The PDK used here is IHP SG13G2 with a modified .lib file: the timing, capacitance and power values were changed, while the .lef, .gds and wire RC files are unchanged. All results below are for the modified .lib, and differ from what the original PDK gives.

`config.mk`:
```
export PLATFORM = ihp-sg13g2
export DESIGN_NAME = pmd901_spi_frame_rx_flat
export DESIGN_NICKNAME = d
export VERILOG_FILES = /design/src/rtl/pmd901_spi_frame_rx_if.sv /design/src/rtl/pmd901_spi_frame_rx.sv /design/src/flat_wrapper.sv
export SDC_FILE = /design/constraint.sdc
export NUM_CORES = 1
export LEC_CHECK = 0
export ABC_AREA = 0
export BUFFER_PORTS_ARGS = -buffer_cell sg13g2_buf_2
export CAP_MARGIN = 20
export CORE_AREA = 20 20 229 191
export DETAILED_ROUTE_END_ITERATION = 16
export DIE_AREA = 0 0 249 211
export GPL_TIMING_DRIVEN = 0
export LIB_FILES = /design/modified/sg13g2_stdcell_typ_1p20V_25C.lib
export PLACE_DENSITY_LB_ADDON = 0.08
export SYNTH_ARGS = -nofsm -noshare
export SYNTH_HDL_FRONTEND = slang
export SYNTH_SLANG_ARGS = --single-unit
```
`constraint.sdc`:
```
create_clock -name clk -period 3.6 [get_ports clk]
set_clock_uncertainty 0.2 [all_clocks]
set_input_delay 0.72 -clock clk [delete_from_list [all_inputs] [get_ports clk]]
set_output_delay 0.72 -clock clk [all_outputs]
set_load 0.05 [all_outputs]
```
`src/rtl/pmd901_spi_frame_rx_if.sv`:
```
// rtl/pmd901_spi_frame_rx_if.sv - record output port of the PMD901 SPI frame receiver
interface pmd901_spi_frame_rx_if #(
    parameter int DATA_W = 16,
    parameter int CH_W   = 1
);
    logic              out_valid;
    logic              out_ready;
    logic [DATA_W-1:0] out_data;
    logic [CH_W-1:0]   out_ch;
    logic [1:0]        out_event;
    logic [1:0]        out_status;
    logic              out_len_err;

    modport master (
        output out_valid, out_data, out_ch, out_event, out_status, out_len_err,
        input  out_ready
    );

    modport slave (
        input  out_valid, out_data, out_ch, out_event, out_status, out_len_err,
        output out_ready
    );
endinterface

```
`src/rtl/pmd901_spi_frame_rx.sv`:
```
// rtl/pmd901_spi_frame_rx.sv - oversampling PMD901 SPI/park/bend receiver with tagged record FIFO
module pmd901_spi_frame_rx #(
    parameter int DATA_W      = 16,
    parameter int NUM_CH      = 1,
    parameter int FIFO_DEPTH  = 4,
    parameter int SYNC_STAGES = 2,
    parameter int SPI_MODE    = 0
) (
    input  logic                clk,
    input  logic                rst,
    input  logic                sck,
    input  logic                mosi,
    input  logic [NUM_CH-1:0]   csn,
    input  logic [NUM_CH-1:0]   park,
    input  logic [NUM_CH-1:0]   bend,
    pmd901_spi_frame_rx_if.master rec,
    output logic                overflow,
    output logic [7:0]          drop_cnt
);
    localparam int CH_W  = (NUM_CH > 1) ? $clog2(NUM_CH) : 1;
    localparam int PIN_W = 2 + 3 * NUM_CH;
    localparam int PRV_W = PIN_W - 1;
    localparam int CNT_W = $clog2(DATA_W + 2);
    localparam int PTR_W = $clog2(FIFO_DEPTH);
    localparam int ARM_W = $clog2(SYNC_STAGES + 2);
    localparam int REC_W = DATA_W + CH_W + 5;
    localparam logic CPOL        = 1'((SPI_MODE >> 1) & 1);
    localparam bit   SAMPLE_RISE = (SPI_MODE == 0) || (SPI_MODE == 3);
    localparam logic [PIN_W-1:0] PIN_RST = {{(2 * NUM_CH){1'b0}}, {NUM_CH{1'b1}}, 1'b0, CPOL};
    localparam logic [PRV_W-1:0] PRV_RST = {{(2 * NUM_CH){1'b0}}, {NUM_CH{1'b1}}, CPOL};
    localparam logic [CNT_W-1:0] CNT_DW  = CNT_W'(DATA_W);
    localparam logic [CNT_W-1:0] CNT_MAX = CNT_W'(DATA_W + 1);
    localparam logic [ARM_W-1:0] ARM_N   = ARM_W'(SYNC_STAGES + 1);
    localparam logic [1:0] EV_FRAME = 2'd0, EV_POWER = 2'd1, EV_BEND = 2'd2;

    typedef enum logic [1:0] {IDLE, SHIFT, CLOSE} state_t;

    function automatic logic [CH_W-1:0] lowest(input logic [NUM_CH-1:0] v);
        lowest = '0;
        for (int i = NUM_CH - 1; i >= 0; i--)
            if (v[i]) lowest = CH_W'(i);
    endfunction

    logic [PIN_W-1:0] sync_q [SYNC_STAGES];
    logic [PIN_W-1:0] cur;
    logic [PRV_W-1:0] prev_q;
    logic [ARM_W-1:0] arm_cnt;
    logic             armed;

    // mosi has no delayed copy: only its level is ever sampled
    assign cur = sync_q[SYNC_STAGES-1];

    always_ff @(posedge clk or posedge rst) begin
        if (rst) begin
            for (int i = 0; i < SYNC_STAGES; i++) sync_q[i] <= PIN_RST;
            prev_q  <= PRV_RST;
            arm_cnt <= '0;
        end else begin
            sync_q[0] <= {bend, park, csn, mosi, sck};
            for (int i = 1; i < SYNC_STAGES; i++) sync_q[i] <= sync_q[i-1];
            prev_q <= {cur[PIN_W-1:2], cur[0]};
            if (!armed) arm_cnt <= arm_cnt + ARM_W'(1);
        end
    end

    logic              s_sck, s_mosi, p_sck;
    logic [NUM_CH-1:0] s_csn, s_park, s_bend, p_csn, p_park, p_bend;
    logic [NUM_CH-1:0] csn_fall, csn_rise, park_chg, bend_chg;
    logic              sck_edge;

    assign armed    = (arm_cnt == ARM_N);
    assign s_sck    = cur[0];
    assign s_mosi   = cur[1];
    assign s_csn    = cur[2 +: NUM_CH];
    assign s_park   = cur[2 + NUM_CH +: NUM_CH];
    assign s_bend   = cur[2 + 2 * NUM_CH +: NUM_CH];
    assign p_sck    = prev_q[0];
    assign p_csn    = prev_q[1 +: NUM_CH];
    assign p_park   = prev_q[1 + NUM_CH +: NUM_CH];
    assign p_bend   = prev_q[1 + 2 * NUM_CH +: NUM_CH];
    assign sck_edge = armed & (SAMPLE_RISE ? (s_sck & ~p_sck) : (~s_sck & p_sck));
    assign csn_fall = {NUM_CH{armed}} & p_csn & ~s_csn;
    assign csn_rise = {NUM_CH{armed}} & ~p_csn & s_csn;
    assign park_chg = {NUM_CH{armed}} & (s_park ^ p_park);
    assign bend_chg = {NUM_CH{armed}} & (s_bend ^ p_bend) & s_csn;

    state_t            state;
    logic [CH_W-1:0]   act, fall_ch;
    logic [NUM_CH-1:0] act_oh, fall_oh;
    logic [DATA_W-1:0] shreg, fr_data;
    logic [CNT_W-1:0]  bitcnt;
    logic              conflict, fr_err;

    assign fall_ch = lowest(csn_fall);
    assign fall_oh = NUM_CH'(1) << fall_ch;
    assign act_oh  = NUM_CH'(1) << act;

    always_ff @(posedge clk or posedge rst) begin
        if (rst) begin
            state    <= IDLE;
            act      <= '0;
            shreg    <= '0;
            bitcnt   <= '0;
            conflict <= 1'b0;
            fr_data  <= '0;
            fr_err   <= 1'b0;
        end else begin
            case (state)
                IDLE: if (|csn_fall) begin
                    state    <= SHIFT;
                    act      <= fall_ch;
                    conflict <= |(~s_csn & ~fall_oh);
                end
                SHIFT: begin
                    if (sck_edge) begin
                        shreg <= {shreg[DATA_W-2:0], s_mosi};
                        if (bitcnt != CNT_MAX) bitcnt <= bitcnt + CNT_W'(1);
                    end
                    if (|(~s_csn & ~act_oh)) conflict <= 1'b1;
                    if (|(csn_rise & act_oh)) state <= CLOSE;
                end
                CLOSE: begin
                    fr_data  <= shreg;
                    fr_err   <= (bitcnt != CNT_DW) | conflict;
                    state    <= IDLE;
                    shreg    <= '0;
                    bitcnt   <= '0;
                    conflict <= 1'b0;
                end
                default: state <= IDLE;
            endcase
        end
    end

    logic [NUM_CH-1:0] pend_fr, pend_pw, pend_bd, gnt_fr, gnt_pw, gnt_bd;
    logic              push;
    logic [CH_W-1:0]   rec_ch;
    logic [1:0]        rec_ev, rec_st;
    logic [REC_W-1:0]  push_rec;

    // a new edge landing on a flag in its grant cycle re-arms it rather than being lost
    always_ff @(posedge clk or posedge rst) begin
        if (rst) begin
            pend_fr <= '0;
            pend_pw <= '0;
            pend_bd <= '0;
        end else begin
            pend_fr <= (pend_fr & ~gnt_fr) | ((state == CLOSE) ? act_oh : '0);
            pend_pw <= (pend_pw & ~gnt_pw) | park_chg;
            pend_bd <= (pend_bd & ~gnt_bd) | bend_chg;
        end
    end

    always_comb begin
        gnt_fr = '0;
        gnt_pw = '0;
        gnt_bd = '0;
        push   = 1'b0;
        rec_ch = '0;
        rec_ev = EV_FRAME;
        if (|pend_fr) begin
            push   = 1'b1;
            rec_ch = lowest(pend_fr);
            gnt_fr = NUM_CH'(1) << rec_ch;
        end else if (|pend_pw) begin
            push   = 1'b1;
            rec_ch = lowest(pend_pw);
            rec_ev = EV_POWER;
            gnt_pw = NUM_CH'(1) << rec_ch;
        end else if (|pend_bd) begin
            push   = 1'b1;
            rec_ch = lowest(pend_bd);
            rec_ev = EV_BEND;
            gnt_bd = NUM_CH'(1) << rec_ch;
        end
        rec_st   = !s_park[rec_ch] ? 2'd0 : (s_bend[rec_ch] ? 2'd2 : 2'd1);
        push_rec = {(rec_ev == EV_FRAME) ? fr_data : '0, rec_ch, rec_ev, rec_st,
                    (rec_ev == EV_FRAME) & fr_err};
    end

    logic [REC_W-1:0] mem [FIFO_DEPTH];
    logic [PTR_W-1:0] wr_ptr, rd_ptr;
    logic [PTR_W:0]   count;
    logic             pop, full, wr_en, drop;

    assign pop   = (count != '0) & rec.out_ready;
    assign full  = (count == (PTR_W + 1)'(FIFO_DEPTH));
    assign wr_en = push & (~full | pop);
    assign drop  = push & full & ~pop;

    always_ff @(posedge clk or posedge rst) begin
        if (rst) begin
            for (int i = 0; i < FIFO_DEPTH; i++) mem[i] <= '0;
            wr_ptr   <= '0;
            rd_ptr   <= '0;
            count    <= '0;
            overflow <= 1'b0;
            drop_cnt <= '0;
        end else begin
            if (wr_en) begin
                mem[wr_ptr] <= push_rec;
                wr_ptr      <= wr_ptr + PTR_W'(1);
            end
            if (pop) rd_ptr <= rd_ptr + PTR_W'(1);
            if (wr_en && !pop)      count <= count + (PTR_W + 1)'(1);
            else if (!wr_en && pop) count <= count - (PTR_W + 1)'(1);
            overflow <= drop;
            if (drop && drop_cnt != 8'hFF) drop_cnt <= drop_cnt + 8'd1;
        end
    end

    assign rec.out_valid = (count != '0);
    assign {rec.out_data, rec.out_ch, rec.out_event, rec.out_status, rec.out_len_err} = mem[rd_ptr];
endmodule
```
`src/flat_wrapper.sv`:
```
// flat-port wrapper written by rule: the top's interface ports become plain ports
module pmd901_spi_frame_rx_flat 
#(
    parameter int DATA_W      = 16,
    parameter int NUM_CH      = 1,
    parameter int FIFO_DEPTH  = 4,
    parameter int SYNC_STAGES = 2,
    parameter int SPI_MODE    = 0
)
  (clk, rst, sck, mosi, csn, park, bend, overflow, drop_cnt, rec_out_valid, rec_out_data, rec_out_ch, rec_out_event, rec_out_status, rec_out_len_err, rec_out_ready);
  pmd901_spi_frame_rx_if #(.DATA_W(DATA_W)) rec_i ();
  input  logic clk;
  input  logic rst;
  input  logic sck;
  input  logic mosi;
  input  logic [NUM_CH-1:0] csn;
  input  logic [NUM_CH-1:0] park;
  input  logic [NUM_CH-1:0] bend;
  output logic overflow;
  output logic [7:0] drop_cnt;
  output wire logic [$bits(rec_i.out_valid)-1:0] rec_out_valid;
  output wire logic [$bits(rec_i.out_data)-1:0] rec_out_data;
  output wire logic [$bits(rec_i.out_ch)-1:0] rec_out_ch;
  output wire logic [$bits(rec_i.out_event)-1:0] rec_out_event;
  output wire logic [$bits(rec_i.out_status)-1:0] rec_out_status;
  output wire logic [$bits(rec_i.out_len_err)-1:0] rec_out_len_err;
  input wire logic [$bits(rec_i.out_ready)-1:0] rec_out_ready;
  assign rec_out_valid = rec_i.out_valid;
  assign rec_out_data = rec_i.out_data;
  assign rec_out_ch = rec_i.out_ch;
  assign rec_out_event = rec_i.out_event;
  assign rec_out_status = rec_i.out_status;
  assign rec_out_len_err = rec_i.out_len_err;
  assign rec_i.out_ready = rec_out_ready;
  pmd901_spi_frame_rx #(.DATA_W(DATA_W), .NUM_CH(NUM_CH), .FIFO_DEPTH(FIFO_DEPTH), .SYNC_STAGES(SYNC_STAGES), .SPI_MODE(SPI_MODE)) u_core (.clk(clk), .rst(rst), .sck(sck), .mosi(mosi), .csn(csn), .park(park), .bend(bend), .rec(rec_i), .overflow(overflow), .drop_cnt(drop_cnt));
endmodule
```
`ihp-sg13g2_excerpts/config.mk`:
```
# Some lines of ihp-sg13g2/config.mk
# The design's config.mk overrides what is set with ?=.
export DONT_USE_CELLS += \
sg13g2_lgcp_1 \
sg13g2_sighold \
sg13g2_slgcp_1 \
sg13g2_dfrbp_2
export IO_PLACER_V ?= Metal2
export IO_PLACER_H ?= Metal3
export CORE_MARGIN ?= 17.5
export PLACE_DENSITY ?= 0.65
export MIN_ROUTING_LAYER    ?= Metal2
export MAX_ROUTING_LAYER    ?= Metal5
```
`ihp-sg13g2_excerpts/tech.lef`:
```
# Some lines of ihp-sg13g2/lef/sg13g2_tech.lef
LAYER Metal1
  TYPE ROUTING ;
  DIRECTION HORIZONTAL ;
  PITCH 0.42 ;
  WIDTH 0.16 ;
END Metal1
LAYER Metal2
  TYPE ROUTING ;
  DIRECTION VERTICAL ;
  PITCH 0.48 ;
  WIDTH 0.20 ;
END Metal2
LAYER Metal3
  TYPE ROUTING ;
  DIRECTION HORIZONTAL ;
  PITCH 0.42 ;
  WIDTH 0.20 ;
END Metal3
LAYER Metal4
  TYPE ROUTING ;
  DIRECTION VERTICAL ;
  PITCH 0.48 ;
  WIDTH 0.20 ;
END Metal4
LAYER Metal5
  TYPE ROUTING ;
  DIRECTION HORIZONTAL ;
  PITCH 0.42 ;
  WIDTH 0.20 ;
END Metal5
# Some lines of ihp-sg13g2/lef/sg13g2_stdcell.lef
SITE CoreSite
  CLASS CORE ;
  SIZE 0.48 BY 3.78 ;
END CoreSite
```
`ihp-sg13g2_excerpts/setRC.tcl`:
```
# Some lines of ihp-sg13g2/setRC.tcl
# Resistance in kohm and capacitance in pF, per um of wire. Final timing uses extracted values instead.
set_layer_rc -layer Metal2 -resistance 2.53519E-03 -capacitance 1.69121E-04
set_layer_rc -layer Metal3 -resistance 1.54329E-03 -capacitance 1.82832E-04
set_layer_rc -layer Metal4 -resistance 6.31424E-04 -capacitance 1.66454E-04
set_layer_rc -layer Metal5 -resistance 6.84051E-04 -capacitance 8.57431E-05
set_wire_rc -signal -resistance 2.07259E-03 -capacitance 1.73072E-04
set_wire_rc -clock -resistance 2.48603E-03 -capacitance 1.44812E-04
```
`ihp-sg13g2_excerpts/modified/cells.lib`:
```
/* Modified .lib (not the original IHP SG13G2 values) */
/* An excerpt, not the whole library; the values are the modified ones that the flow read. Cells:
   for some kinds of gate, the type with the most instances after synthesis of run 1. It also covers
   part of the worst setup path after synthesis of run 1. Delay tables are given for some arcs of
   that path, cut to the rows and columns near its slews and loads. Where several tables fit an
   arc's edges, the slowest sets its delay; tables that set no delay on this path are left out. The
   other tables are samples, cut to their first index points. Everything else is left out. */
/* /design/modified/sg13g2_stdcell_typ_1p20V_25C.lib (modified) */
library (sg13g2_stdcell_typ_1p20V_25C) {
  delay_model : table_lookup;
  capacitive_load_unit (1,pf);
  leakage_power_unit : "1pW";
  time_unit : "1ns";
  voltage_unit : "1V";
  input_threshold_pct_fall : 50;
  input_threshold_pct_rise : 50;
  nom_voltage : 1.2;
  output_threshold_pct_fall : 50;
  output_threshold_pct_rise : 50;
  slew_lower_threshold_pct_fall : 20;
  slew_lower_threshold_pct_rise : 20;
  slew_upper_threshold_pct_fall : 80;
  slew_upper_threshold_pct_rise : 80;
  power_lut_template (POWER_7x7ds1) {
    variable_1 : input_transition_time;
    variable_2 : total_output_net_capacitance;
  }
  lu_table_template (TIMING_DELAY_7x7ds1) {
    variable_1 : input_net_transition;
    variable_2 : total_output_net_capacitance;
  }
  power_lut_template (passive_POWER_7x1ds1) {
    variable_1 : input_transition_time;
  }
  cell (sg13g2_a221oi_1) {
    area : 14.5152;
    cell_leakage_power : 162.592;
    pin (Y) {
      direction : "output";
      function : "!((A1*A2)+(B1*B2)+C1)";
      timing () {
        related_pin : "A1";
        timing_sense : negative_unate;
        timing_type : combinational;
        cell_rise (TIMING_DELAY_7x7ds1) {
          index_1 ("0.0186, 0.0966, 0.174");
          index_2 ("0.001, 0.0234, 0.039");
          values ( \
            "0.12708, 0.365746, 0.529456", \
            "0.160813, 0.401982, 0.566098", \
            "0.184225, 0.429296, 0.593761" \
          );
        }
      }
    }
    pin (A1) {
      direction : "input";
      capacitance : 0.0034412;
    }
    pin (A2) {
      direction : "input";
      capacitance : 0.00348287;
    }
    pin (B1) {
      direction : "input";
      capacitance : 0.00339245;
    }
    pin (B2) {
      direction : "input";
      capacitance : 0.00350388;
    }
    pin (C1) {
      direction : "input";
      capacitance : 0.00331284;
    }
  }
  cell (sg13g2_and2_1) {
    area : 9.072;
    cell_leakage_power : 130.73;
    pin (X) {
      direction : "output";
      function : "(A*B)";
      timing () {
        related_pin : "A";
        timing_sense : positive_unate;
        timing_type : combinational;
        cell_rise (TIMING_DELAY_7x7ds1) {
          index_1 ("0.0186, 0.0966");
          index_2 ("0.001, 0.0234, 0.039");
          values ( \
            "0.0430934, 0.0878033, 0.11621", \
            "0.0640167, 0.109359, 0.137717" \
          );
        }
      }
    }
    pin (A) {
      direction : "input";
      capacitance : 0.00305107;
    }
    pin (B) {
      direction : "input";
      capacitance : 0.00304334;
    }
  }
  cell (sg13g2_buf_1) {
    area : 7.2576;
    pin (X) {
      direction : "output";
      function : "A";
      timing () {
        related_pin : "A";
        timing_sense : positive_unate;
        timing_type : combinational;
        cell_rise (TIMING_DELAY_7x7ds1) {
          index_1 ("0.0186, 0.0966, 0.174");
          index_2 ("0.0234, 0.039, 0.0648, 0.108");
          values ( \
            "0.0934052, 0.128702, 0.186963, 0.284285", \
            "0.120875, 0.156229, 0.214399, 0.311869", \
            "0.138331, 0.173618, 0.231886, 0.329226" \
          );
        }
      }
    }
    pin (A) {
      direction : "input";
      capacitance : 0.00194652;
    }
  }
  cell (sg13g2_buf_2) {
    area : 9.072;
    cell_leakage_power : 303.18;
    pin (X) {
      direction : "output";
      function : "A";
    }
    pin (A) {
      direction : "input";
      capacitance : 0.00225256;
    }
  }
  cell (sg13g2_dfrbpq_1) {
    area : 48.9888;
    cell_leakage_power : 872.982;
    pin (Q) {
      direction : "output";
      function : "IQ";
      timing () {
        related_pin : "CLK";
        timing_sense : non_unate;
        timing_type : rising_edge;
        cell_rise (TIMING_DELAY_7x7ds1) {
          index_1 ("0.0186, 0.0966");
          index_2 ("0.001, 0.0234");
          values ( \
            "0.107855, 0.152874", \
            "0.133779, 0.179194" \
          );
        }
      }
    }
    pin (CLK) {
      direction : "input";
      capacitance : 0.00340671;
      internal_power () {
        rise_power (passive_POWER_7x1ds1) {
          index_1 ("0.0186, 0.0966");
          values ( \
            "0.0086165, 0.00831519" \
          );
        }
      }
    }
    pin (D) {
      direction : "input";
      capacitance : 0.00174613;
    }
    pin (RESET_B) {
      direction : "input";
      capacitance : 0.00625659;
    }
    ff (IQ,IQN) {
      clear : "RESET_B'";
      clocked_on : "CLK";
      next_state : "D";
    }
  }
  cell (sg13g2_inv_1) {
    area : 5.4432;
    cell_leakage_power : 80.0141;
    pin (Y) {
      direction : "output";
      function : "!(A)";
      timing () {
        related_pin : "A";
        timing_sense : negative_unate;
        timing_type : combinational;
        cell_rise (TIMING_DELAY_7x7ds1) {
          index_1 ("0.0186, 0.0966, 0.174");
          index_2 ("0.001, 0.0234, 0.039");
          values ( \
            "0.0166574, 0.0687665, 0.103791", \
            "0.0322651, 0.103177, 0.139597", \
            "0.040062, 0.130434, 0.171102" \
          );
        }
      }
    }
    pin (A) {
      direction : "input";
      capacitance : 0.00249468;
    }
  }
  cell (sg13g2_mux2_1) {
    area : 18.144;
    cell_leakage_power : 241.412;
    pin (X) {
      direction : "output";
      function : "(!S*A0)+(S*A1)";
    }
    pin (A0) {
      direction : "input";
      capacitance : 0.00333666;
    }
    pin (A1) {
      direction : "input";
      capacitance : 0.00346153;
    }
    pin (S) {
      direction : "input";
      capacitance : 0.00606037;
    }
  }
  cell (sg13g2_mux4_1) {
    area : 38.1024;
    pin (X) {
      direction : "output";
      function : "(A0*(!S0*!S1))+(A1*(S0*!S1))+(A2*(!S0*S1))+(A3*(S0*S1))";
      timing () {
        related_pin : "S0";
        timing_sense : negative_unate;
        timing_type : combinational;
        when : "(A2 * !A3 * S1)";
        cell_fall (TIMING_DELAY_7x7ds1) {
          index_1 ("0.174, 0.3294, 0.6408");
          index_2 ("0.039, 0.0648");
          values ( \
            "0.250995, 0.291028", \
            "0.27529, 0.315312", \
            "0.312024, 0.351936" \
          );
        }
      }
    }
    pin (A0) {
      direction : "input";
      capacitance : 0.00333888;
    }
    pin (A1) {
      direction : "input";
      capacitance : 0.00331169;
    }
    pin (A2) {
      direction : "input";
      capacitance : 0.00333726;
    }
    pin (A3) {
      direction : "input";
      capacitance : 0.00341137;
    }
    pin (S0) {
      direction : "input";
      capacitance : 0.00989854;
    }
    pin (S1) {
      direction : "input";
      capacitance : 0.00602166;
    }
  }
  cell (sg13g2_nand2b_1) {
    area : 9.072;
    cell_leakage_power : 231.512;
    pin (Y) {
      direction : "output";
      function : "!(!A_N*B)";
      timing () {
        related_pin : "A_N";
        timing_sense : positive_unate;
        timing_type : combinational;
        cell_rise (TIMING_DELAY_7x7ds1) {
          index_1 ("0.0186, 0.0966, 0.174");
          index_2 ("0.001, 0.0234");
          values ( \
            "0.0468809, 0.105807", \
            "0.076897, 0.136336", \
            "0.0958275, 0.155811" \
          );
        }
      }
      internal_power () {
        related_pin : "B";
        rise_power (POWER_7x7ds1) {
          index_1 ("0.0186, 0.0966, 0.174");
          index_2 ("0.001, 0.0234, 0.039");
          values ( \
            "0.00187411, 0.00201457, 0.00199054", \
            "0.0017414, 0.00189357, 0.00191573", \
            "0.00186101, 0.00183822, 0.0018718" \
          );
        }
      }
    }
    pin (A_N) {
      direction : "input";
      capacitance : 0.00224218;
    }
    pin (B) {
      direction : "input";
      capacitance : 0.00302537;
    }
  }
  cell (sg13g2_nor3_1) {
    area : 9.072;
    cell_leakage_power : 112.199;
    pin (Y) {
      direction : "output";
      function : "!(A+B+C)";
      timing () {
        related_pin : "A";
        timing_sense : negative_unate;
        timing_type : combinational;
        cell_rise (TIMING_DELAY_7x7ds1) {
          index_1 ("0.0186, 0.0966, 0.174");
          index_2 ("0.001, 0.0234");
          values ( \
            "0.0729283, 0.261822", \
            "0.097223, 0.287835", \
            "0.111977, 0.308449" \
          );
        }
      }
    }
    pin (A) {
      direction : "input";
      capacitance : 0.00349274;
    }
    pin (B) {
      direction : "input";
      capacitance : 0.00350582;
    }
    pin (C) {
      direction : "input";
      capacitance : 0.00336256;
    }
  }
  cell (sg13g2_o21ai_1) {
    area : 9.072;
    cell_leakage_power : 151.968;
    pin (Y) {
      direction : "output";
      function : "!((A1+A2)*B1)";
      timing () {
        related_pin : "A1";
        timing_sense : negative_unate;
        timing_type : combinational;
        cell_rise (TIMING_DELAY_7x7ds1) {
          index_1 ("0.0186, 0.0966, 0.174");
          index_2 ("0.001, 0.0234, 0.039");
          values ( \
            "0.0648363, 0.216918, 0.321054", \
            "0.0924879, 0.248351, 0.352762", \
            "0.110467, 0.275252, 0.380045" \
          );
        }
      }
      internal_power () {
        related_pin : "B1";
        rise_power (POWER_7x7ds1) {
          index_1 ("0.0186, 0.0966, 0.174");
          index_2 ("0.001, 0.0234");
          values ( \
            "0.00139817, 0.00182217", \
            "0.00127155, 0.00162731", \
            "0.00139397, 0.00150788" \
          );
        }
      }
    }
    pin (A1) {
      direction : "input";
      capacitance : 0.00354013;
    }
    pin (A2) {
      direction : "input";
      capacitance : 0.00350763;
    }
    pin (B1) {
      direction : "input";
      capacitance : 0.00337011;
    }
  }
  cell (sg13g2_or2_1) {
    area : 9.072;
    cell_leakage_power : 206.811;
    pin (X) {
      direction : "output";
      function : "(A+B)";
      timing () {
        related_pin : "A";
        timing_sense : positive_unate;
        timing_type : combinational;
        cell_rise (TIMING_DELAY_7x7ds1) {
          index_1 ("0.0186, 0.0966");
          index_2 ("0.001, 0.0234, 0.039");
          values ( \
            "0.0670764, 0.145586, 0.197271", \
            "0.111301, 0.190433, 0.242182" \
          );
        }
      }
    }
    pin (A) {
      direction : "input";
      capacitance : 0.00283906;
    }
    pin (B) {
      direction : "input";
      capacitance : 0.00264169;
    }
  }
  cell (sg13g2_tielo) {
    area : 7.2576;
    cell_leakage_power : 79.8302;
    pin (L_LO) {
      direction : "output";
      function : "0";
    }
  }
  cell (sg13g2_xnor2_1) {
    area : 14.5152;
    cell_leakage_power : 389.534;
    pin (Y) {
      direction : "output";
      function : "!(A^B)";
      timing () {
        related_pin : "A";
        timing_sense : non_unate;
        timing_type : combinational;
        cell_rise (TIMING_DELAY_7x7ds1) {
          index_1 ("0.0186, 0.0966, 0.174");
          index_2 ("0.001, 0.0234, 0.039");
          values ( \
            "0.0489565, 0.167773, 0.248712", \
            "0.073744, 0.196725, 0.277991", \
            "0.0891425, 0.22173, 0.303699" \
          );
        }
      }
    }
    pin (A) {
      direction : "input";
      capacitance : 0.00579044;
    }
    pin (B) {
      direction : "input";
      capacitance : 0.00524096;
    }
  }
}
```
(results with the modified .lib)
# Cells and area after synthesis of run 1, for the excerpt's cell types
# synth_cell_usage
cell	n	total_area_um2
dfrbpq_1	159	7789.2
o21ai_1	96	870.9
nand2b_1	76	689.5
mux2_1	36	653.2
mux4_1	21	800.2
buf_2	16	145.2
inv_1	16	87.1
buf_1	13	94.3
xnor2_1	9	130.6
a221oi_1	6	87.1
and2_1	6	54.4
nor3_1	6	54.4
or2_1	3	27.2
tielo	1	7.3
types not in the excerpt (23)	122	1279.1
all cells	586	12769.7

# Worst setup path after synthesis of run 1, arc by arc
# No wires, ideal clock.
# synth_launch
kind	register to output
launch_clock_arrival_ns	0.0000
# synth_path_arcs
cell	arc	edges	in_slew_ns	fanout	load_pF	arc_delay_ns
dfrbpq_1	CLK->Q	rise->rise	0.0000	1	0.0020	0.1036
buf_1	A->X	rise->rise	0.0144	4	0.0275	0.1013
buf_1	A->X	rise->rise	0.0974	10	0.0720	0.2309
mux4_1	S0->X	rise->fall	0.2430	1	0.0500	0.2788
# synth_capture
arrival_time_ns	0.7147
required_ns	2.6800
slack_ns	1.9653

(results with the modified .lib)
==> out/results.md, run 1 <==
| Item | Value |
|---|---|
| Number of vias after detailed routing | 4744 |
| Post-synthesis compound-gate area fraction | 0.0818 |
| Post-layout minimum cycle time | 2.33 ns |
| Total track usage | 0.0615 |
| Final-layout fill cell count | 2043 |
| HP Start | u_core.arm_cnt[0] |
| Launch point of the critical path | u_core.rd_ptr[0] |
| Final net count | 748 |
| Ratio of total power to cell area | 376 nW/um^2 |
| Switching share of power | 0.249 |
| Vertical die dimension | 211 um |
| Main combinational cell family by area after synthesis | simple AND/OR/NAND/NOR gates |
| Yosys cell types | 37 |
| Drt drc | 0 |
| Part of the total power dissipated in the clock network | 0.340 |
| Gate count after technology mapping | 586 |
| Placer Congestion | 0.469 |
| Number of resized instances in the post-cts repair step | 0 |
| Number of max-fanout violations in the final report | 1 |
| Overall routed net length | 24000 um |
| Number of antenna violations at the first check in global routing | 0 |
| Critical path class | reg2out |
| Fraction of the cycle the final worst path needs | 0.647 |
| Cts hold-fix bufs | 10 |
| Most common cell after layout, fill and taps aside | dfrbpq_1 |
| Combinational share of power | 0.266 |
| Area share of xor/xnor cells in the synthesized design | 0.0148 |
| Largest fanout on the critical path | 8 |
| Maximum cell stage delay along the critical path | 0.37 ns |
| Worst reg-to-reg path cell count | 7 |
| Port-buffer cells | 38 |
| Level count of the clock H-tree | 5 |
| Utilization after layout | 0.438 |
| Final standard cell count with taps included and fillers excluded | 739 |
| Starting DRC count in detailed routing | 195 |
| Reg-to-Reg Start | u_core.count[2] |
| Achievable Freq | 429 MHz |
| Actual transition at the worst max-transition pin | 0.446 ns |
| Crit-path slowest cell | buf_1 |
| Clk Latency, worst-skew pair | 0.27 ns |
| Max-capacitance violation count | 0 |
| Floorplan die width | 249 um |
| Post-synthesis instance area | 12800 sq um |
| Simple-gate area share of the yosys netlist | 0.129 |
| Leak | 1870 nW |
| Diode count | 0 |
| Overall power of the completed layout | 5.71 mW |
| Worst reg2reg path endpoint | u_core.mem[62] |
| Worst-case vdd ir drop | 5840 uV |
| Highest-count cells in the layout ignoring fill and taps | 159 x dfrbpq_1, 96 x o21ai_1, 76 x nand2b_1, 68 x buf_1, 62 x nand2_1 |
| Hold Fails Final Rpt | 0 |
| Tap Cells | 0 |
| Maximum number of pins on one net before global-route repair | 17 |
| Switching power of the nets | 1.42 mW |
| Unrepaired setup endpoints after global routing | no |
| Startpoint types | flop |
| CTS Root Cell | buf_8 |
| Register clock-pin slew on the reported worst setup and hold paths | 0.02 ns |
| Ports | 40 |
| Std-Cell Rows | 44 |
| Detailed-routing iteration count for the pre-antenna-repair pass | 4 |
| Count of yosys warnings during synthesis | 1 |
| Hold slack | 0.00913 ns |
| TritonCTS clock tree | done |
| Max Buffers Root-to-Sink | 3 |
| # placed instances | 679 |
| Internal reg-to-reg setup slack | 2.11 ns |
| GR Overflow Total | 0 |
| Area delta synth->final | 19.0% |
| Die ar. | 52500 sq um |
| Proportion of layout cells with a drive suffix above 1 | 0.172 |
| Count of final setup violators | 0 |
| Worst hold endpoint | u_core.arm_cnt[0] |
| Fraction of synthesized area in multiplexers | 0.114 |
| Peak-usage layer in the global routing report | Metal2 |
| Final antenna-violating net count | 0 |
| Relative slew slack | 0.822 |
| Register bit total from synthesis | 159 |
| Worst setup EP type | output pin |
| Post-detail-place hpwl | 17400 um |
| Area of the core region | 34700 sq um |
| Net count after synthesis | 594 |
| TNS Setup | 0 ns |
| Final-report max-slew violation count | 0 |
| Routed vias/inst | 6.42 |
| Clock Sinks | 159 |
| Path class of the lowest-slack min-delay path | reg2reg |
| Metal2 demand-to-capacity share in global routing | 0.148 |
| P_int | 4.29 mW |
| Fraction of Metal4 tracks used by global routing | 0.00133 |
| Global-route wire length before repair | 36600 um |
| GR Util Metal3 | 0.102 |
| Via count of the first global-routing pass | 5136 |
| Cell depth of the worst hold path | 1 |
| Starting utilization of the core area | 0.368 |
| Power share of the sequential group | 0.394 |
| Violations in the final reports | max-fanout violations |
| Setup fix buffers added after clock tree synthesis | 0 |
| Outcome | complete, but fails checks |
| Endpoint required time on the critical path | 2.68 ns |
| Register area share after synthesis | 0.610 |
| Critical path data arrival time | 1.41 ns |
| Cell chain of the critical path | buf_1 -> buf_2 -> buf_1 -> mux4_1 -> buf_2 |
| Average instance area after synthesis | 21.8 sq um |
| Number of buffers inserted during clock tree synthesis | 49 |
| Average wire length per cell after detail routing | 32.5 um |
Yosys cell counts, drive strengths merged:
cell type  count  area share
nand2         63       0.036
tielo          1     0.00057
nand3b         4      0.0040
a22oi          1     0.00085
nand2b        76       0.054
xor2           4      0.0045
a21o           2      0.0020
nor3           8      0.0068
or2            3      0.0021
a221oi         6      0.0068
inv           16      0.0068
or4            1      0.0011
dfrbpq       159        0.61
xnor2          9       0.010
and4           2      0.0024
nor2b          6      0.0045
and3           2      0.0020
buf           43       0.043
mux4          21       0.063
nand4          3      0.0026
o21ai         96       0.068
a21oi          5      0.0040
mux2          36       0.051
and2           6      0.0043
nand3          4      0.0028
nor4           1     0.00085
nor2           8      0.0051
flip-flops by register name, summed over array words and instances (netlist names), 2 cells and up:
| register | count |
|---|---|
| u_core.arm_cnt | 2 |
| u_core.bitcnt | 5 |
| u_core.count | 3 |
| u_core.cur | 5 |
| u_core.drop_cnt | 8 |
| u_core.fr_data | 16 |
| u_core.mem | 84 |
| u_core.prev_q | 4 |
| u_core.rd_ptr | 2 |
| u_core.shreg | 16 |
| u_core.state | 2 |
| u_core.sync_q | 5 |
| u_core.wr_ptr | 2 |
area by class of cell:
type                            count  area [sq um]  share of cell area
Inverter                           16          88.9             0.00585
Buffer                             43           555              0.0365
Multi-Input combinational cell    367          4330               0.285
Tie cell                            1          7.26            0.000478
Clock buffer                       50          1520              0.0999
Sequential cell                   159          7790               0.513
Timing Repair Buffer              103           907              0.0597
power groups by stage:
stage / Sequential, mW / Clock (mW) / Combinational [mW]
final: 2.25 / 1.94 / 1.52
after global routing: 2.27 / 2.04 / 1.62
after CTS: 2.25 / 1.96 / 1.54
after detailed placement: 2.26 / 0 / 1.53
after global placement: 2.26 / 0 / 1.46
after floorplan: 2.27 / 0 / 1.14
metal layers:
layer	routed length (um)	share of wire
Metal5	0	0
Metal3	10800	0.45
Metal2	13000	0.54
Metal4	275	0.011
critical path: cells and delay by family, from the launching register on:
kind                   cells  cell delay, ns
buffers and inverters      4            0.79
multiplexers               1            0.24
flip-flops                 1            0.11
worst max-delay path by stage:
stage / to / slack [ns]
detailed placement: rec_out_data[1] / 1.53
finish: rec_out_data[1] / 1.27
global placement: u_core.count[2] / 0.68
global route: rec_out_data[1] / 1.17
floorplan: u_core.arm_cnt[0] / 1.24
CTS: rec_out_data[1] / 1.22
stage by stage:
step	worst slack (ns)	instance area, sq um
final	1.27	15200
after global routing	1.17	15200
after CTS	1.22	15200
after detailed placement	1.53	13500
after global placement	0.684	13100
after floorplan	1.24	12800
cells by family after synthesis:
logic type,count (synthesis)
multiplexers,57
buffers and inverters,59
XOR/XNOR,13
flip-flops,159
AO/OA/AOI/OAI,110
other,1
AND/OR/NAND/NOR,187
Power figures use the tool's default switching activity.
==> run 2, diff against run 1 <==
ABC_AREA = 1   (was 0)
CORE_AREA = 20 20 229 190   (was 20 20 229 191)
DIE_AREA = 0 0 249 210   (was 0 0 249 211)
clock period = 2.3 ns   (was 3.6 ns; I/O delays follow)
(results with the modified .lib)
==> out/results.md, run 2 <==
| Item | Value | Delta |
|---|---|---|
| Outcome | complete, but fails checks |  |
| Violations in the final reports | max-fanout violations |  |
| Startpoint types | flop |  |
| Path class of the lowest-slack min-delay path | reg2reg |  |
| Post-route standard cell area excluding fillers | 15100 sq um | -0.39% |
| Overall power of the completed layout | 9.16 mW | +60% |
| Final-report max-slew violation count | 0 | unchanged |
| Actual transition at the worst max-transition pin | 0.279 ns | -0.167 ns |
| Largest area contributor in the synthesized netlist | dfrbpq_1 |  |
| TNS Setup | 0 ns | unchanged |
| Area share of the largest cell type after synthesis | 0.612 | +0.00213 |
| Area of the core region | 34700 sq um | unchanged |
| Register area share after synthesis | 0.612 | +0.00213 |
| Starting utilization of the core area | 0.366 | -0.00125 |
| Starting DRC count in detailed routing | 188 | -3.6% |
| Area delta synth->final | 18.9% | about the same |
| Metal3 wirelength from detailed routing | 11900 um | +9.9% |
| Biggest regs | u_core.mem x84, u_core.fr_data x16, u_core.shreg x16 |  |
| Register clock-pin slew on the reported worst setup and hold paths | 0.02 ns | about the same |
| Tap Cells | 0 | unchanged |
| Number of vias after detailed routing | 4971 | +4.8% |
| Metal2 layer wirelength in the final routing | 12600 um | -2.8% |
| Achievable Freq | 484 MHz |  |
| Setup fix buffers added after clock tree synthesis | 0 | unchanged |
| Diode count | 0 | unchanged |
| HP Start | u_core.arm_cnt[0] |  |
| Highest-count cells in the layout ignoring fill and taps | 159 x dfrbpq_1, 112 x nand2_1, 83 x mux2_1, 75 x buf_1 |  |
| Metal4 wire len | 320 um | +16% |
| Placer Congestion | 0.471 | +0.47% |
| Floorplan die width | 249 um | unchanged |
| Utilization after layout | 0.436 | -0.00173 |
| Launch point of the critical path | u_core.rd_ptr[0] |  |
| Number of max-fanout violations in the final report | 1 | unchanged |
| Cell depth of the worst hold path | 1 | unchanged |
| Port-buffer cells | 38 | unchanged |
| Average instance area after synthesis | 20.1 sq um | -7.9% |
| Hold slack | 0.000572 ns | -0.00856 ns |
| Post-synthesis instance area | 12700 sq um | -0.34% |
| Drt drc | 0 | unchanged |
| Post-layout minimum cycle time | 2.06 ns |  |
| Average wire length per cell after detail routing | 31.5 um | -3.0% |
| Count of yosys warnings during synthesis | 1 | unchanged |
| Net count after synthesis | 642 | +8.1% |
| Critical path class | reg2out |  |
| Total area of multi-input combinational cells | 4260 sq um | -1.7% |
| Most common cell in the synthesized netlist | dfrbpq_1 |  |
| TritonCTS clock tree | done |  |
| Vertical die dimension | 210 um | -0.47% |
| Final net count | 795 | +6.3% |
| # placed instances | 727 | +7.1% |
| Unrepaired setup endpoints after global routing | no |  |
| Placed Area | 13500 sq um | -0.32% |
| Gate count after technology mapping | 634 | +8.2% |
| Final standard cell count with taps included and fillers excluded | 786 | +6.4% |
| Worst setup EP type | output pin |  |
| Most flops, register | u_core.mem |  |
| Yosys cell types | 28 | -24% |
| Worst reg-to-reg path cell count | 9 | +2 |
| Clock Sinks | 159 | unchanged |
| Ports | 40 | unchanged |
| Ratio of total power to cell area | 605 nW/um^2 | +61% |
| Most frequent cells after synthesis | 159 x dfrbpq_1, 112 x nand2_1, 83 x mux2_1 |  |
| Cts hold-fix bufs | 9 | -1 |
| Level count of the clock H-tree | 5 | unchanged |
| Internal reg-to-reg setup slack | 0.94 ns | -1.17 ns |
| Worst slack after detailed placement | 0.521 ns | -1.00 ns |
| Total track usage | 0.0640 | +0.00244 |
| Std-Cell Rows | 44 | unchanged |
| Leak | 1870 nW | about the same |
| Leading cell types by total area after synthesis | dfrbpq_1 61%, mux2_1 12%, nand2_1 6.4% |  |
| Fraction of the cycle the final worst path needs | 0.898 |  |
| Post-detail-place hpwl | 18300 um | +5.3% |
| Routed vias/inst | 6.32 | -1.5% |
| Worst hold endpoint | u_core.arm_cnt[0] |  |
| Detailed-routing iteration count for the pre-antenna-repair pass | 4 | unchanged |
| Sequential cell area | 7790 sq um | unchanged |
| GR Overflow Total | 0 | unchanged |
| Clk Latency, worst-skew pair | 0.27 ns | about the same |
| Final antenna-violating net count | 0 | unchanged |
| Final-layout fill cell count | 2041 | -0.098% |
| Worst-case vdd ir drop | 6620 uV | +13% |
| Setup WS post-layout | 0.235 ns | -1.04 ns |
| Endpoint required time on the critical path | 1.64 ns | -1.04 ns |
| Via count of the first global-routing pass | 5309 | +3.4% |
| Number of antenna violations at the first check in global routing | 0 | unchanged |
| Count of final setup violators | 0 | unchanged |
| CTS Root Cell | buf_8 |  |
| Most common cell after layout, fill and taps aside | dfrbpq_1 |  |
| Proportion of layout cells with a drive suffix above 1 | 0.156 | -0.0154 |
| Critical path data arrival time | 1.40 ns | about the same |
| Maximum number of pins on one net before global-route repair | 17 | unchanged |
| Die ar. | 52300 sq um | -0.47% |
| Hold Fails Final Rpt | 0 | unchanged |
| Number of flip-flops in the largest register | 84 | unchanged |
| Number of resized instances in the post-cts repair step | 0 | unchanged |
| Relative slew slack | 0.889 | +0.0666 |
| Register bit total from synthesis | 159 | unchanged |
| Overall routed net length | 24800 um | +3.2% |
| Number of buffers inserted during clock tree synthesis | 49 | unchanged |
| Reg-to-Reg Start | u_core.pend_fr |  |
| Max Buffers Root-to-Sink | 3 | unchanged |
| Global-route wire length before repair | 37900 um | +3.3% |
| Worst reg2reg path endpoint | u_core.mem[85] |  |
| Max-capacitance violation count | 0 | unchanged |
| Largest fanout on the critical path | 8 | unchanged |
| Synth Flop Type | dfrbpq_1 |  |
## run 2: where the power goes
group	switching, mW	internal (mW)	total [mW]
registers	0.166	3.38	3.54
clock network	0.932	2.09	3.03
logic	1.54	1.04	2.59
## run 2: worst max path at each step
stage / end / slack, ns / cells past startpoint
final: rec_out_data[3] / 0.24 / 7
after global routing: rec_out_data[2] / 0.12 / 7
after CTS: rec_out_data[2] / 0.21 / 7
after detailed placement: rec_out_data[2] / 0.52 / 7
after global placement: u_core.mem[36] / -0.39 / 2
after floorplan: u_core.arm_cnt[0] / 0.20 / 1
## run 2: kinds of logic after synthesis
kind of cell | after synthesis | share of synthesized area
AO/OA/AOI/OAI | 106 | 0.0789
XOR/XNOR | 12 | 0.0137
buffers and inverters | 79 | 0.0529
flip-flops | 159 | 0.612
multiplexers | 83 | 0.118
other | 1 | 0.000570
AND/OR/NAND/NOR | 194 | 0.123
## run 2: area by class of cell
type,count,area share
Inverter,43,0.0163
Multi-Input combinational cell,395,0.281
Timing Repair Buffer,102,0.0589
Clock buffer,50,0.100
Sequential cell,159,0.515
Buffer,36,0.0283
Tie cell,1,0.000479
## run 2: layer usage
| metal | global-route usage | share of wire |
|---|---|---|
| Metal3 | 0.112 | 0.48 |
| Metal5 | 0 | 0.00040 |
| Metal2 | 0.147 | 0.51 |
| Metal4 | 0 | 0.013 |
## run 2: critical path, stage by stage (launching register included)
cell and delay [ns]:
dfrbpq_1 0.11, buf_2 0.09, inv_1 0.11, buf_1 0.14, buf_1 0.21, nand2_1 0.09
a22oi_1 0.20, buf_2 0.17
==> run 3, diff against run 2 <==
CORE_AREA = 18 18 219 182   (was 20 20 229 190)
DIE_AREA = 0 0 237 200   (was 0 0 249 210)
(results with the modified .lib)
==> out/results.md, run 3 (same netlist as run 2, synthesis figures left out) <==
| Item | Value | Delta |
|---|---|---|
| Outcome | complete, but fails checks |  |
| Violations in the final reports | max-fanout violations |  |
| TritonCTS clock tree | done |  |
| Placer Congestion | 0.457 | -3.0% |
| Worst slack after detailed placement | 0.501 ns | -0.0203 ns |
| Detailed-routing iteration count for the pre-antenna-repair pass | 4 | unchanged |
| Path class of the lowest-slack min-delay path | reg2reg |  |
| Final-layout fill cell count | 1884 | -7.7% |
| Drt drc | 0 | unchanged |
| Number of max-fanout violations in the final report | 1 | unchanged |
| Tap Cells | 0 | unchanged |
| CTS Root Cell | buf_8 |  |
| Diode count | 0 | unchanged |
| Worst hold endpoint | u_core.arm_cnt[0] |  |
| Cell chain of the critical path | buf_2 -> inv_1 -> buf_1 -> buf_1 -> nand2_1 -> a22oi_1 -> buf_2 |  |
| Reg-to-Reg Start | u_core.pend_pw |  |
| Biggest regs | u_core.mem x84, u_core.fr_data x16, u_core.shreg x16 |  |
| Internal reg-to-reg setup slack | 0.92 ns | -0.02 ns |
| Maximum number of pins on one net before global-route repair | 17 | unchanged |
| Final net count | 794 | -0.13% |
| Register clock-pin slew on the reported worst setup and hold paths | 0.02 ns | about the same |
| Count of final setup violators | 0 | unchanged |
| Vertical die dimension | 200 um | -4.8% |
| Hold slack | 0.00141 ns | +0.000839 ns |
| Ports | 40 | unchanged |
| Number of antenna violations at the first check in global routing | 0 | unchanged |
| Routed vias/inst | 6.15 | -2.8% |
| Number of buffers inserted during clock tree synthesis | 49 | unchanged |
| HP Start | u_core.arm_cnt[0] |  |
| Leak | 1690 nW | -9.7% |
| Cell depth of the worst hold path | 1 | unchanged |
| Port-buffer cells | 38 | unchanged |
| Fraction of the cycle the final worst path needs | 0.892 | -0.00515 |
| Max-capacitance violation count | 0 | unchanged |
| Post-layout minimum cycle time | 2.05 ns | -0.0118 ns |
| Utilization after layout | 0.464 | +0.0281 |
| GR Overflow Total | 0 | unchanged |
| Setup WS post-layout | 0.247 ns | +0.0118 ns |
| Actual transition at the worst max-transition pin | 0.300 ns | +0.0216 ns |
| Die ar. | 47400 sq um | -9.4% |
| Maximum cell stage delay along the critical path | 0.20 ns | about the same |
| Level count of the clock H-tree | 5 | unchanged |
| Clock Sinks | 159 | unchanged |
| Area of the core region | 32600 sq um | -6.1% |
| Worst-case vdd ir drop | 7280 uV | +9.9% |
| Overall routed net length | 24400 um | -1.5% |
| Final-report max-slew violation count | 0 | unchanged |
| Max Buffers Root-to-Sink | 3 | unchanged |
| Hold Fails Final Rpt | 0 | unchanged |
| Startpoint types | flop |  |
| Final antenna-violating net count | 0 | unchanged |
| Endpoint required time on the critical path | 1.64 ns | about the same |
| Number of vias after detailed routing | 4825 | -2.9% |
| Total track usage | 0.0701 | +0.00609 |
| Average wire length per cell after detail routing | 31.1 um | -1.4% |
| Number of flip-flops in the largest register | 84 | unchanged |
| Starting DRC count in detailed routing | 176 | -6.4% |
| Worst reg2reg path endpoint | u_core.mem[78] |  |
| Most common cell after layout, fill and taps aside | dfrbpq_1 |  |
| Global-route wire length before repair | 37600 um | -0.72% |
| Critical path data arrival time | 1.39 ns | about the same |
| Starting utilization of the core area | 0.390 | +0.0238 |
| Worst reg-to-reg path cell count | 9 | unchanged |
| Ratio of total power to cell area | 605 nW/um^2 | about the same |
| Achievable Freq | 487 MHz | +0.58% |
| Worst setup EP type | output pin |  |
| Most flops, register | u_core.mem |  |
| Area delta synth->final | 18.9% | about the same |
| Via count of the first global-routing pass | 5273 | -0.68% |
| Clk Latency, worst-skew pair | 0.27 ns | about the same |
| Highest-count cells in the layout ignoring fill and taps | 159 x dfrbpq_1, 112 x nand2_1, 83 x mux2_1, 74 x buf_1 |  |
| Relative slew slack | 0.880 | -0.00863 |
| Unrepaired setup endpoints after global routing | no |  |
| Proportion of layout cells with a drive suffix above 1 | 0.157 | +0.000199 |
| Floorplan die width | 237 um | -4.8% |
| Std-Cell Rows | 43 | -2.3% |
| Setup fix buffers added after clock tree synthesis | 0 | unchanged |
| Largest fanout on the critical path | 8 | unchanged |
| Post-detail-place hpwl | 18000 um | -2.1% |
| Critical path class | reg2out |  |
| Crit-path slowest cell | buf_1 |  |
==> run 3: changes by cell type in the layout (fill, tap and decap cells not counted), sizes merged <==
cell,previous run,this run
buf,179,178
==> run 3: stage by stage <==
stage               total power [mW]  TNS [ns]  instances  cell area (sq um)
finish                          9.15         0        785              15100
global route                    9.54         0        785              15100
CTS                             9.21         0        785              15100
detailed placement              6.15         0        726              13500
global placement                6.02    -42.46        672              13100
floorplan                       5.39         0        634              12700
==> run 3: area by class of cell <==
type,count,area [sq um],area share
tie,1,7.26,0.000480
clock buffer,50,1520,0.100
buffer,36,428,0.0283
inverter,43,247,0.0163
sequential,159,7790,0.515
timing repair buffer,101,884,0.0584
multi-input combinational,395,4260,0.281
==> run 3: power breakdown <==
part,total [mW],switching [mW],internal [mW]
Sequential,3.54,0.165,3.38
Clock,3.03,0.937,2.09
Combinational,2.58,1.53,1.04
==> run 3: worst max-delay path, delay by kind of cell, from the launching register on <==
kind	cells	cell delay [ns]
flip-flops	1	0.11
AO/OA/AOI/OAI	1	0.19
buffers and inverters	5	0.73
AND/OR/NAND/NOR	1	0.08
==> run 3: worst max path at each step <==
stage | depth (start not counted) | endpoint | startpoint
final | 7 | rec_out_data[3] | u_core.rd_ptr[0]
after detailed placement | 7 | rec_out_data[3] | u_core.rd_ptr[0]
after CTS | 7 | rec_out_data[3] | u_core.rd_ptr[0]
after floorplan | 1 | u_core.arm_cnt[0] | rst
after global routing | 7 | rec_out_data[3] | u_core.rd_ptr[0]
after global placement | 2 | u_core.mem[80] | rst
==> run 3: metal layers <==
metal	wire [um]	vias up	track usage
Metal5	33	-	0
Metal2	12800	2238	0.161
Metal4	81	2	0.000737
Metal1	-	2557	-
Metal3	11500	28	0.122
==> run 3: what timing repair did <==
action / CTS / global route
setup endpoints to repair: 0 / 0
hold endpoints to repair: 9 / 0
gates resized for setup: 0 / 0
hold buffers: 9 / 0
